## src/rtl/mem_port_arb3.sv

```systemverilog
// -----------------------------------------------------------------------------
// mem_port_arb3
//
// Three-way round-robin arbiter for a single shared memory/bus port.
// Requesters: 0 = instruction fetch, 1 = data access, 2 = auxiliary/DMA.
// One transaction is in flight at a time (IDLE -> BUSY -> DONE -> IDLE).
// The registered `sel` steers the Mux3 instances feeding address, write data
// and control onto the shared port. A watchdog aborts any transaction that
// stays BUSY for MAX_WAIT cycles without `mem_ready`.
//
// Parameters:
//   MAX_WAIT   BUSY-cycle limit before timeout; 0 disables the watchdog.
//
// Ports:
//   clk        rising-edge clock
//   rst        synchronous, active-high reset
//   req[2:0]   level requests, held until that requester's done/err
//   mem_ready  shared port completion, only looked at in BUSY
//   sel[1:0]   Mux3 select of the current/last owner (never 2'b11)
//   grant[2:0] one-hot owner of the port, 000 when none
//   mem_valid  transaction active on the shared port
//   done[2:0]  one-cycle completion pulse to the owner
//   err[2:0]   one-cycle timeout pulse to the owner
//   busy       high in BUSY and DONE
// -----------------------------------------------------------------------------
module mem_port_arb3 #(
  parameter int MAX_WAIT = 255
) (
  input  logic       clk,
  input  logic       rst,
  input  logic [2:0] req,
  input  logic       mem_ready,
  output logic [1:0] sel,
  output logic [2:0] grant,
  output logic       mem_valid,
  output logic [2:0] done,
  output logic [2:0] err,
  output logic       busy
);

  typedef enum logic [1:0] {
    S_IDLE = 2'd0,
    S_BUSY = 2'd1,
    S_DONE = 2'd2
  } state_t;

  // A disabled watchdog still gets a 1-bit counter so no zero-width vector exists.
  localparam int CNT_W = (MAX_WAIT > 0) ? $clog2(MAX_WAIT + 1) : 1;
  // Counter reads k-1 during BUSY cycle k, so this value marks cycle MAX_WAIT.
  localparam logic [CNT_W-1:0] CNT_LAST = (MAX_WAIT > 0) ? CNT_W'(MAX_WAIT - 1) : '0;

  state_t           state_q,     state_d;
  logic [1:0]       ptr_q,       ptr_d;
  logic [CNT_W-1:0] wd_cnt_q,    wd_cnt_d;
  logic [1:0]       sel_q,       sel_d;
  logic [2:0]       grant_q,     grant_d;
  logic             mem_valid_q, mem_valid_d;
  logic [2:0]       done_q,      done_d;
  logic [2:0]       err_q,       err_d;
  logic             busy_q,      busy_d;

  logic [1:0]       winner;
  logic             timeout;

  // Modulo-3 increment of a requester index.
  function automatic logic [1:0] next3(input logic [1:0] x);
    next3 = (x == 2'd2) ? 2'd0 : x + 2'd1;
  endfunction

  // First active request scanning ptr, ptr+1, ptr+2 (mod 3).
  function automatic logic [1:0] rr_pick(input logic [2:0] r, input logic [1:0] p);
    logic [1:0] idx;
    logic       found;
    rr_pick = p;
    idx     = p;
    found   = 1'b0;
    for (int k = 0; k < 3; k++) begin
      if (!found && r[idx]) begin
        rr_pick = idx;
        found   = 1'b1;
      end
      idx = next3(idx);
    end
  endfunction

  assign winner  = rr_pick(req, ptr_q);
  assign timeout = (MAX_WAIT != 0) && (wd_cnt_q == CNT_LAST);

  always_comb begin
    // NOTE: every _d gets a default before the case so no path leaves it
    // unassigned; a missing default here would infer a latch.
    state_d     = state_q;
    ptr_d       = ptr_q;
    wd_cnt_d    = wd_cnt_q;
    sel_d       = sel_q;
    grant_d     = grant_q;
    mem_valid_d = mem_valid_q;
    done_d      = 3'b000;
    err_d       = 3'b000;

    unique case (state_q)
      S_IDLE: begin
        if (req != 3'b000) begin
          state_d     = S_BUSY;
          sel_d       = winner;
          grant_d     = 3'b001 << winner;
          mem_valid_d = 1'b1;
          ptr_d       = next3(winner);
          wd_cnt_d    = '0;
        end
      end

      S_BUSY: begin
        // Completion takes precedence over a timeout in the same cycle.
        // grant_q is the owner one-hot, so it doubles as the pulse pattern.
        if (mem_ready) begin
          state_d     = S_DONE;
          done_d      = grant_q;
          grant_d     = 3'b000;
          mem_valid_d = 1'b0;
        end else if (timeout) begin
          state_d     = S_DONE;
          err_d       = grant_q;
          grant_d     = 3'b000;
          mem_valid_d = 1'b0;
        end else begin
          wd_cnt_d    = wd_cnt_q + 1'b1;
        end
      end

      S_DONE: begin
        // Requests are ignored here so the finishing owner cannot be re-granted.
        state_d = S_IDLE;
      end

      default: begin
        state_d     = S_IDLE;
        grant_d     = 3'b000;
        mem_valid_d = 1'b0;
      end
    endcase

    busy_d = (state_d != S_IDLE);
  end

  // NOTE: state uses non-blocking assignments so all flops update from the
  // same pre-edge values; the reset clears every flop, including the pointer
  // and watchdog, so a killed transaction leaves nothing behind.
  always_ff @(posedge clk) begin
    if (rst) begin
      state_q     <= S_IDLE;
      ptr_q       <= 2'd0;
      wd_cnt_q    <= '0;
      sel_q       <= 2'd0;
      grant_q     <= 3'b000;
      mem_valid_q <= 1'b0;
      done_q      <= 3'b000;
      err_q       <= 3'b000;
      busy_q      <= 1'b0;
    end else begin
      state_q     <= state_d;
      ptr_q       <= ptr_d;
      wd_cnt_q    <= wd_cnt_d;
      sel_q       <= sel_d;
      grant_q     <= grant_d;
      mem_valid_q <= mem_valid_d;
      done_q      <= done_d;
      err_q       <= err_d;
      busy_q      <= busy_d;
    end
  end

  assign sel       = sel_q;
  assign grant     = grant_q;
  assign mem_valid = mem_valid_q;
  assign done      = done_q;
  assign err       = err_q;
  assign busy      = busy_q;

endmodule

```

## config.mk

```make
export PLATFORM = ihp-sg13g2
export DESIGN_NAME = mem_port_arb3
export DESIGN_NICKNAME = d
export VERILOG_FILES = /design/src/rtl/mem_port_arb3.sv
export SDC_FILE = /design/constraint.sdc
export NUM_CORES = 1
export LEC_CHECK = 0
export BUFFER_PORTS_ARGS = -buffer_cell sg13g2_buf_4
export CORE_MARGIN = 24
export CORE_UTILIZATION = 55
export CTS_CLUSTER_DIAMETER = 80
export DETAILED_ROUTE_END_ITERATION = 6
export PLACE_DENSITY = 0.78
export SYNTH_ARGS = -nofsm -noshare
export SYNTH_HDL_FRONTEND = slang
export SYNTH_SLANG_ARGS = --single-unit
export TNS_END_PERCENT = 1
```

## constraint.sdc

```tcl
create_clock -name clk -period 2.85 [get_ports clk]
set_input_delay 0.57 -clock clk [delete_from_list [all_inputs] [get_ports clk]]
set_output_delay 0.57 -clock clk [all_outputs]
set_load 0.02 [all_outputs]
```

==> results of run 1 <==
## worst paths after layout
path	startpoint	to	slack (ps)	cells after the start
setup / recovery	req[0]	ptr_q[1]$_SDFFE_PP0P_	1450	6
hold / removal	state_q[1]$_SDFF_PP0_	busy$_SDFF_PP0_	310	1
setup reg to reg	wd_cnt_q[3]$_SDFFE_PP0P_	wd_cnt_q[6]$_SDFFE_PP0P_	1560	5
hold reg to reg	state_q[1]$_SDFF_PP0_	busy$_SDFF_PP0_	310	1
## cells by family after synthesis
| group | Yosys count | synth area share (%) |
|---|---|---|
| AOI/OAI and AO/OA | 22 | 9.84 |
| xor gates and xnor gates | 3 | 1.99 |
| buffers and inverters | 7 | 1.99 |
| DFF | 25 | 55.8 |
| other | 1 | 0.331 |
| and+or+nand+nor | 70 | 30.0 |
## synthesized netlist by cell type (all sizes together), types with 3 or more instances
master / n / area (um^2)
buf: 3 / 21.8
and3: 3 / 38.1
and2: 9 / 81.6
nor2b: 7 / 63.5
and4: 3 / 43.5
dfrbpq: 25 / 1220
nand2b: 8 / 72.6
inv: 4 / 21.8
nand3: 3 / 27.2
nor2: 9 / 65.3
nor3: 11 / 114
nand2: 11 / 79.8
nand4: 3 / 32.7
a21oi: 8 / 78.0
o21ai: 10 / 90.7
## through the flow
stage                     area, um^2  hold slack [ps]  utilization, %  setup slack [ps]  instances
after floorplan                 2370              262               -              1550        152
after global placement          2630              292            69.1              1310        170
after detailed placement        2630              291            69.1              1240        170
after CTS                       2690              302            70.8              1450        178
after global routing            2690              332            70.8              1360        178
final                           2690              306            70.8              1450        178
## final cells by class
class	count	share of cell area (%)
inverter	4	0.809
sequential	25	45.5
tie	25	6.74
clock inverter	3	0.607
multi-input combinational	95	34.1
clock buffer	5	1.69
timing repair buffer	21	10.5
## layer usage
| layer | wire (um) | vias to the layer above |
|---|---|---|
| Metal3 | 1570 | 33 |
| Metal4 | 133 | 0 |
| Metal1 | - | 531 |
| Metal2 | 1940 | 432 |
| Metal5 | 0 | - |
## state kept, by name (all words and copies together) (netlist names), 2 cells and up
register	count
state_q	2
err	3
sel	2
done	3
wd_cnt_q	8
grant	3
ptr_q	2
## worst max-delay path: stages
cell and delay (ps):
buf_4 80, nor3_1 60, nor3_1 310, nor2b_1 250
nand3_1 140, o21ai_1 70
## power by group through the flow
stage / sequential (W) / clock, W / combinational (W)
floorplan: 0.000511 / 0 / 0.0000364
global placement: 0.000507 / 0 / 0.0000662
detailed placement: 0.000508 / 0 / 0.0000675
CTS: 0.000498 / 0.000114 / 0.0000681
global route: 0.000498 / 0.000129 / 0.0000758
finish: 0.000498 / 0.000108 / 0.0000681
==> impl_metrics.yaml, run 1 <==
synthesis:
  ys_ff_latch: 25
  synth.distinct_cells: 25
  ys_warn_count: 1
  syn_avg_cell_area_um2: 17.1
  synth_flop_cell: "dfrbpq_1"
  synthesis.area_um2: 2190
  synth-seq-area-share_pct: 55.8
  synthCells: 128
setup_path:
  crit_required_ps: 2920
  endpoint_kind: "flop"
  path_class: "primary input to flop"
  arrival_ps: 1470
  critPathLaunchType: "primary input"
  critPathMaxFanout: 6
power_and_ir_drop:
  p_leak_nw: 81.6
  vdd_drop_max_uv: 2040
  seqPwrFrac_pct: 73.8
  pwr-share-comb_pct: 10.1
  pwr-share-clk_pct: 16.1
  finalPower_w: 0.000675
  power.switching_w: 0.000117
  swShare_pct: 17.4
  power.internal_w: 0.000557
  p_per_area_nw_per_um2: 251
timing:
  min_period_ps: 1400
  max_freq_ghz: 0.714
  rsz0062_at_grt: "no"
  finalSetupTns_ps: 0
  setup_viol: 0
  skew_ps: 5.56
  hold_violations: 0
  maxSlewHeadroom_pct: 85.0
  drv_slew: 0
  period_share_pct: 49.1
  drv_fanout: 0
  tightest_slew_ps: 377
clocking:
  clk_path_buf_depth: 2
  cts_hold_buf: 0
  clk_latency_ps: 200
  cts_max_level: 2
  path_clk_slew_ps: 70
  cts_setup_buffers: 0
  cts_buffers: 5
  clock-sinks: 25
  cts_tree: "built"
  cts_resized: 0
  cts-root-buf: "buf_2"
floorplan:
  dieArea_um2: 12400
  dieWidth_um: 111
  num_rows: 16
  tap_cells: 0
  start_util_pct: 57.7
  die_h_um: 111
  core-area_um2: 3800
  pin_count: 19
global_routing:
  track_usage_pct: 4.32
  grt_antenna_before_repair: 0
  grt_pass1_wl_mm: 5.93
  use_metal4_pct: 0
  grt_remaining_overflow: 0
  use_metal3_pct: 6.46
  grt_most_used_layer: "Metal2"
  grt_pass1_vias: 975
  grtUsagemetal2_pct: 11.4
  grt_max_degree: 8
drt:
  drt-total-wl_mm: 3.64
  via_count: 996
  wire_per_inst_um: 20.4
  ant_nets: 0
  avgViaCountPerCell: 5.60
  dr.pass1.iters: 4
  drc_errors: 0
  initialDrtViolationCount: 26
finish:
  fill_cells: 185
  n_antenna_cell: 0
  drive_above_1_share_pct: 14.6
  nNetsFinal: 183
  multi_input_area_um2: 918
  seqCellArea_um2: 1220
  mostFrequentLayoutCells: "25 x dfrbpq_1, 25 x tiehi, 18 x buf_4"
  area_delta_synth_final_pct: 22.7
status:
  outcome: "completed"
placed_design:
  gp_congestion: 0.480
  place_hpwl_mm: 2.84
  port-buffer-count: 18
worst_hold_path:
  hold_class: "flop to flop"
run:
  cap_violations: 0
Power figures use the tool's default switching activity.
==> run 2, diff against run 1 <==
- CORE_UTILIZATION: 55 -> 50
- PLACE_DENSITY: 0.78 -> 0.75
- clock period: 2.85 -> 1.25 ns (I/O delays scaled with it)
==> run 2 against run 1 <==
Against the previous run: sequential share of layout area is 0.60 points lower; largest power group unchanged; routed wire length increased by 2.4%; critical path depth fell by 1; final cell count grew 2.8%; combinational power is 140% higher.
==> impl_metrics.yaml, run 2 (synthesis results as in run 1) <==
status:
  outcome: "completed"
floorplan:
  die_h_um: 114
  dieArea_um2: 13000
  num_rows: 16
  dieWidth_um: 114
  pin_count: 19
  start_util_pct: 55.2
  core-area_um2: 3980
  tap_cells: 0
timing:
  setup_viol: 0
  period_share_pct: 92.3
  drv_fanout: 0
  finalSetupTns_ps: 0
  skew_ps: 14.1
  rsz0062_at_grt: "no"
  max_freq_ghz: 0.867
  drv_slew: 0
  maxSlewHeadroom_pct: 90.4
  hold_violations: 0
  min_period_ps: 1150
  tightest_slew_ps: 240
  whs_ps: 207
setup_path:
  r2r_setup_slack_ps: 100
  arrival_ps: 1230
  r2r_start: "wd_cnt_q[2]$_SDFFE_PP0P_"
  path_class: "flop to flop"
  critPathLaunchType: "flop"
  r2r-end: "wd_cnt_q[7]$_SDFFE_PP0P_"
  crit_required_ps: 1330
  critPathMaxFanout: 5
  endpoint_kind: "flop"
  reg2reg_depth: 5
clocking:
  cts_tree: "built"
  clk_path_buf_depth: 2
  clk_latency_ps: 210
  cts-root-buf: "buf_2"
  cts_buffers: 5
  path_clk_slew_ps: 80
  clock-sinks: 25
  cts_max_level: 2
drt:
  ant_nets: 0
  via_count: 990
  wire_per_inst_um: 20.3
  avgViaCountPerCell: 5.41
  drt-total-wl_mm: 3.72
  initialDrtViolationCount: 98
  dr.pass1.iters: 4
  drc_errors: 0
finish:
  area_delta_synth_final_pct: 24.5
  mostFrequentLayoutCells: "25 x tiehi, 24 x dfrbpq_1, 18 x buf_4"
  nNetsFinal: 188
  largest_reg_flops: 8
  n_antenna_cell: 0
  final_common_cell: "tiehi"
  top_register: "wd_cnt_q"
  drive_above_1_share_pct: 15.3
  final_cell_area_um2: 2730
worst_hold_path:
  hold_end: "state_q[1]$_SDFF_PP0_"
  hold_class: "primary input to flop"
  hold_path_depth: 2
  worst_hold_startpoint: "rst"
global_routing:
  grt_pass1_wl_mm: 6.05
  grt_pass1_vias: 1014
  track_usage_pct: 4.29
  grt_max_degree: 9
  grt_antenna_before_repair: 0
  grt_remaining_overflow: 0
run:
  cap_violations: 0
placed_design:
  place_hpwl_mm: 3.02
  port-buffer-count: 18
  post_dp_cell_area_um2: 2670
  gp_congestion: 0.474
power_and_ir_drop:
  finalPower_w: 0.00155
  vdd_drop_max_uv: 2390
  p_per_area_nw_per_um2: 568
  p_leak_nw: 90.7
[run 2: cell count changes in the layout (fill, tap and decap cells not counted), sizes merged]
cell,change
buf,+5
[run 2: critical path, cell delays in order, from the launching register on]
cell	delay (ps)
dfrbpq_1	250
and4_2	230
and3_1	180
nand4_1	160
xor2_1	130
nor3_1	90
[run 2: how the worst max path moves through the flow]
stage / startpoint / end / slack [ps]
3_3_place_gp: req[0] / sel[1]$_SDFFE_PP0P_ / 130
5_1_grt: wd_cnt_q[6]$_SDFFE_PP0P_ / wd_cnt_q[6]$_SDFFE_PP0P_ / 9
3_5_place_dp: req[0] / sel[1]$_SDFFE_PP0P_ / 100
4_1_cts: wd_cnt_q[1]$_SDFFE_PP0P_ / wd_cnt_q[7]$_SDFFE_PP0P_ / 80
6_report: wd_cnt_q[2]$_SDFFE_PP0P_ / wd_cnt_q[7]$_SDFFE_PP0P_ / 100
2_1_floorplan: wd_cnt_q[3]$_SDFFE_PP0P_ / wd_cnt_q[4]$_SDFFE_PP0P_ / 170
[run 2: metrics by stage]
step	util [%]	cells	worst slack [ps]
final	68.7	183	96.1
after global placement	67.0	175	132
after detailed placement	67.0	175	98.8
after CTS	68.6	183	80.0
after global routing	68.7	183	8.57
after floorplan	-	152	166
[run 2: per-layer routing]
metal	vias up	track usage (%)	wire [um]
Metal3	25	6.55	1580
Metal4	0	0	130
Metal1	541	-	-
Metal5	-	0	0
Metal2	424	11.2	2010
[run 2: final cells by class]
class                      count  area (um^2)
clock buffer                   5         45.4
multi-input combinational     95          920
inverter                       4         21.8
sequential                    25         1230
fill                         204         1250
timing repair buffer          26          319
clock inverter                 3         16.3
tie                           25          181
[run 2: timing repair]
item / 4_1_cts / 5_1_grt
setup endpoints to repair: 0 / 4
setup buffers: 0 / 0
endpoints found under the hold margin: 0 / 0
hold buffers: 0 / 0
gates resized for setup: 0 / 2
[run 2: power breakdown]
part	switching (W)	internal (W)
Clock	0.000168	0.0000878
Sequential	0.0000197	0.00112
Combinational	0.0000912	0.0000699
Total	0.000279	0.00127
==> run 3, diff against run 2 <==
- BUFFER_PORTS_ARGS: -buffer_cell sg13g2_buf_4 -> -buffer_cell sg13g2_buf_2
- CTS_CLUSTER_DIAMETER: 80 -> default
==> run 3 against run 2 <==
Against the previous run: critical path depth grew 1; routed wire length grew 1.5%; setup slack lost 25 ps; register-to-register slack lost 20 ps; fmax shrank 2.1%; clock power shrank 3%; sequential cell count is the same; sequential share of layout area grew 1.8 points; combinational power shrank 7%; highest routed layer unchanged; clock-buffer cell count is the same; sequential power is essentially flat; non-clock buffer count shrank 1.
==> impl_metrics.yaml, run 3 (synthesis results as in run 1) <==
timing:
  tightest_slew_ps: 306
  drv_slew: 0
  maxSlewHeadroom_pct: 87.8
  setup_viol: 0
  max_freq_ghz: 0.848
  min_period_ps: 1180
  whs_ps: 286
  setup_slack_ps: 71.2
  rsz0062_at_grt: "no"
  hold_violations: 0
  drv_fanout: 0
  skew_ps: 7.00
  period_share_pct: 94.3
global_routing:
  use_metal3_pct: 7.00
  use_metal4_pct: 0
  grt_most_used_layer: "Metal2"
  grt_antenna_before_repair: 0
  grtUsagemetal2_pct: 11.4
  grt_pass1_vias: 1011
  grt_pass1_wl_mm: 6.24
  track_usage_pct: 4.46
  grt_remaining_overflow: 0
  grt_max_degree: 8
placed_design:
  port-buffer-count: 18
  post_dp_cell_area_um2: 2560
  place_hpwl_mm: 3.05
  pre_cts_ws_ps: -29.8
  gp_congestion: 0.481
setup_path:
  endpoint_kind: "flop"
  crit_required_ps: 1330
  max_stage_delay_ps: 230
  r2r_start: "wd_cnt_q[3]$_SDFFE_PP0P_"
  arrival_ps: 1250
  path_cells: "and4_1 > nand4_1 > buf_1 > a21o_1 > and3_1 > nor3_2"
  worstSetupStartpoint: "wd_cnt_q[3]$_SDFFE_PP0P_"
  critPathMaxFanout: 6
  slowest_stage: "dfrbpq_1"
  path_class: "flop to flop"
  critPathLaunchType: "flop"
clocking:
  cts_tree: "built"
  clock-sinks: 25
  cts_buffers: 5
  clk_path_buf_depth: 2
  cts-root-buf: "buf_2"
  cts_setup_buffers: 0
  cts_hold_buf: 0
  cts_resized: 0
  path_clk_slew_ps: 70
  cts_max_level: 2
  clk_latency_ps: 200
power_and_ir_drop:
  p_leak_nw: 92.9
  vdd_drop_max_uv: 4430
  p_per_area_nw_per_um2: 584
finish:
  final_core_util_pct: 65.9
  area_delta_synth_final_pct: 19.5
  mostFrequentLayoutCells: "25 x dfrbpq_1, 25 x tiehi, 23 x buf_2"
  drive_above_1_share_pct: 14.3
  final_cell_area_um2: 2620
  n_antenna_cell: 0
  top_register: "wd_cnt_q"
  largest_reg_flops: 8
  nNetsFinal: 187
floorplan:
  pin_count: 19
  die_h_um: 114
  num_rows: 16
  start_util_pct: 55.2
  tap_cells: 0
  dieWidth_um: 114
  dieArea_um2: 13000
  core-area_um2: 3980
drt:
  avgViaCountPerCell: 5.41
  via_count: 985
  drc_errors: 0
  ant_nets: 0
  dr.pass1.iters: 4
  wire_per_inst_um: 20.8
  drt-total-wl_mm: 3.78
  initialDrtViolationCount: 55
worst_hold_path:
  hold_class: "primary input to flop"
  worst_hold_startpoint: "mem_ready"
status:
  outcome: "completed"
run:
  cap_violations: 0
==> run 3: final timing paths <==
check	to	slack (ps)	cells past startpoint
hold / removal	state_q[1]$_SDFF_PP0_	290	3
setup / recovery	wd_cnt_q[6]$_SDFFE_PP0P_	70	6
setup reg to reg	wd_cnt_q[6]$_SDFFE_PP0P_	70	6
hold reg to reg	err[2]$_SDFF_PP0_	310	1
==> run 3: per-layer routing <==
layer	routed length, um	vias to the layer above
Metal5	0	-
Metal3	1580	32
Metal4	130	0
Metal2	2070	410
Metal1	-	543
==> run 3: power breakdown <==
group / internal, W / switching (W) / total, W
registers: 0.00112 / 0.0000184 / 0.00113
clock network: 0.0000876 / 0.000160 / 0.000248
logic: 0.0000580 / 0.0000911 / 0.000149
total: 0.00126 / 0.000269 / 0.00153
==> run 3: worst max-delay path, delay by kind of cell (launching register included) <==
family                 cells  cell delay [ps]
DFF                        1              230
and+or+nand+nor            4              520
buffers and inverters      1              160
AOI/OAI and AO/OA          1              140
==> run 3: final cells by class <==
type / instances / area (um^2)
tie: 25 / 181
clock inverter: 3 / 16.3
clock buffer: 5 / 45.4
inverter: 4 / 21.8
timing repair buffer: 25 / 214
fill: 216 / 1360
multi-input combinational: 95 / 918
sequential: 25 / 1220
==> run 3: per-stage QoR <==
step | std cells | setup TNS [ps] | total power [W]
after global placement | 174 | 0 | 0.00130
after floorplan | 152 | 0 | 0.00125
after CTS | 182 | 0 | 0.00155
final | 182 | 0 | 0.00153
after global routing | 182 | 0 | 0.00160
after detailed placement | 174 | -42.0 | 0.00131
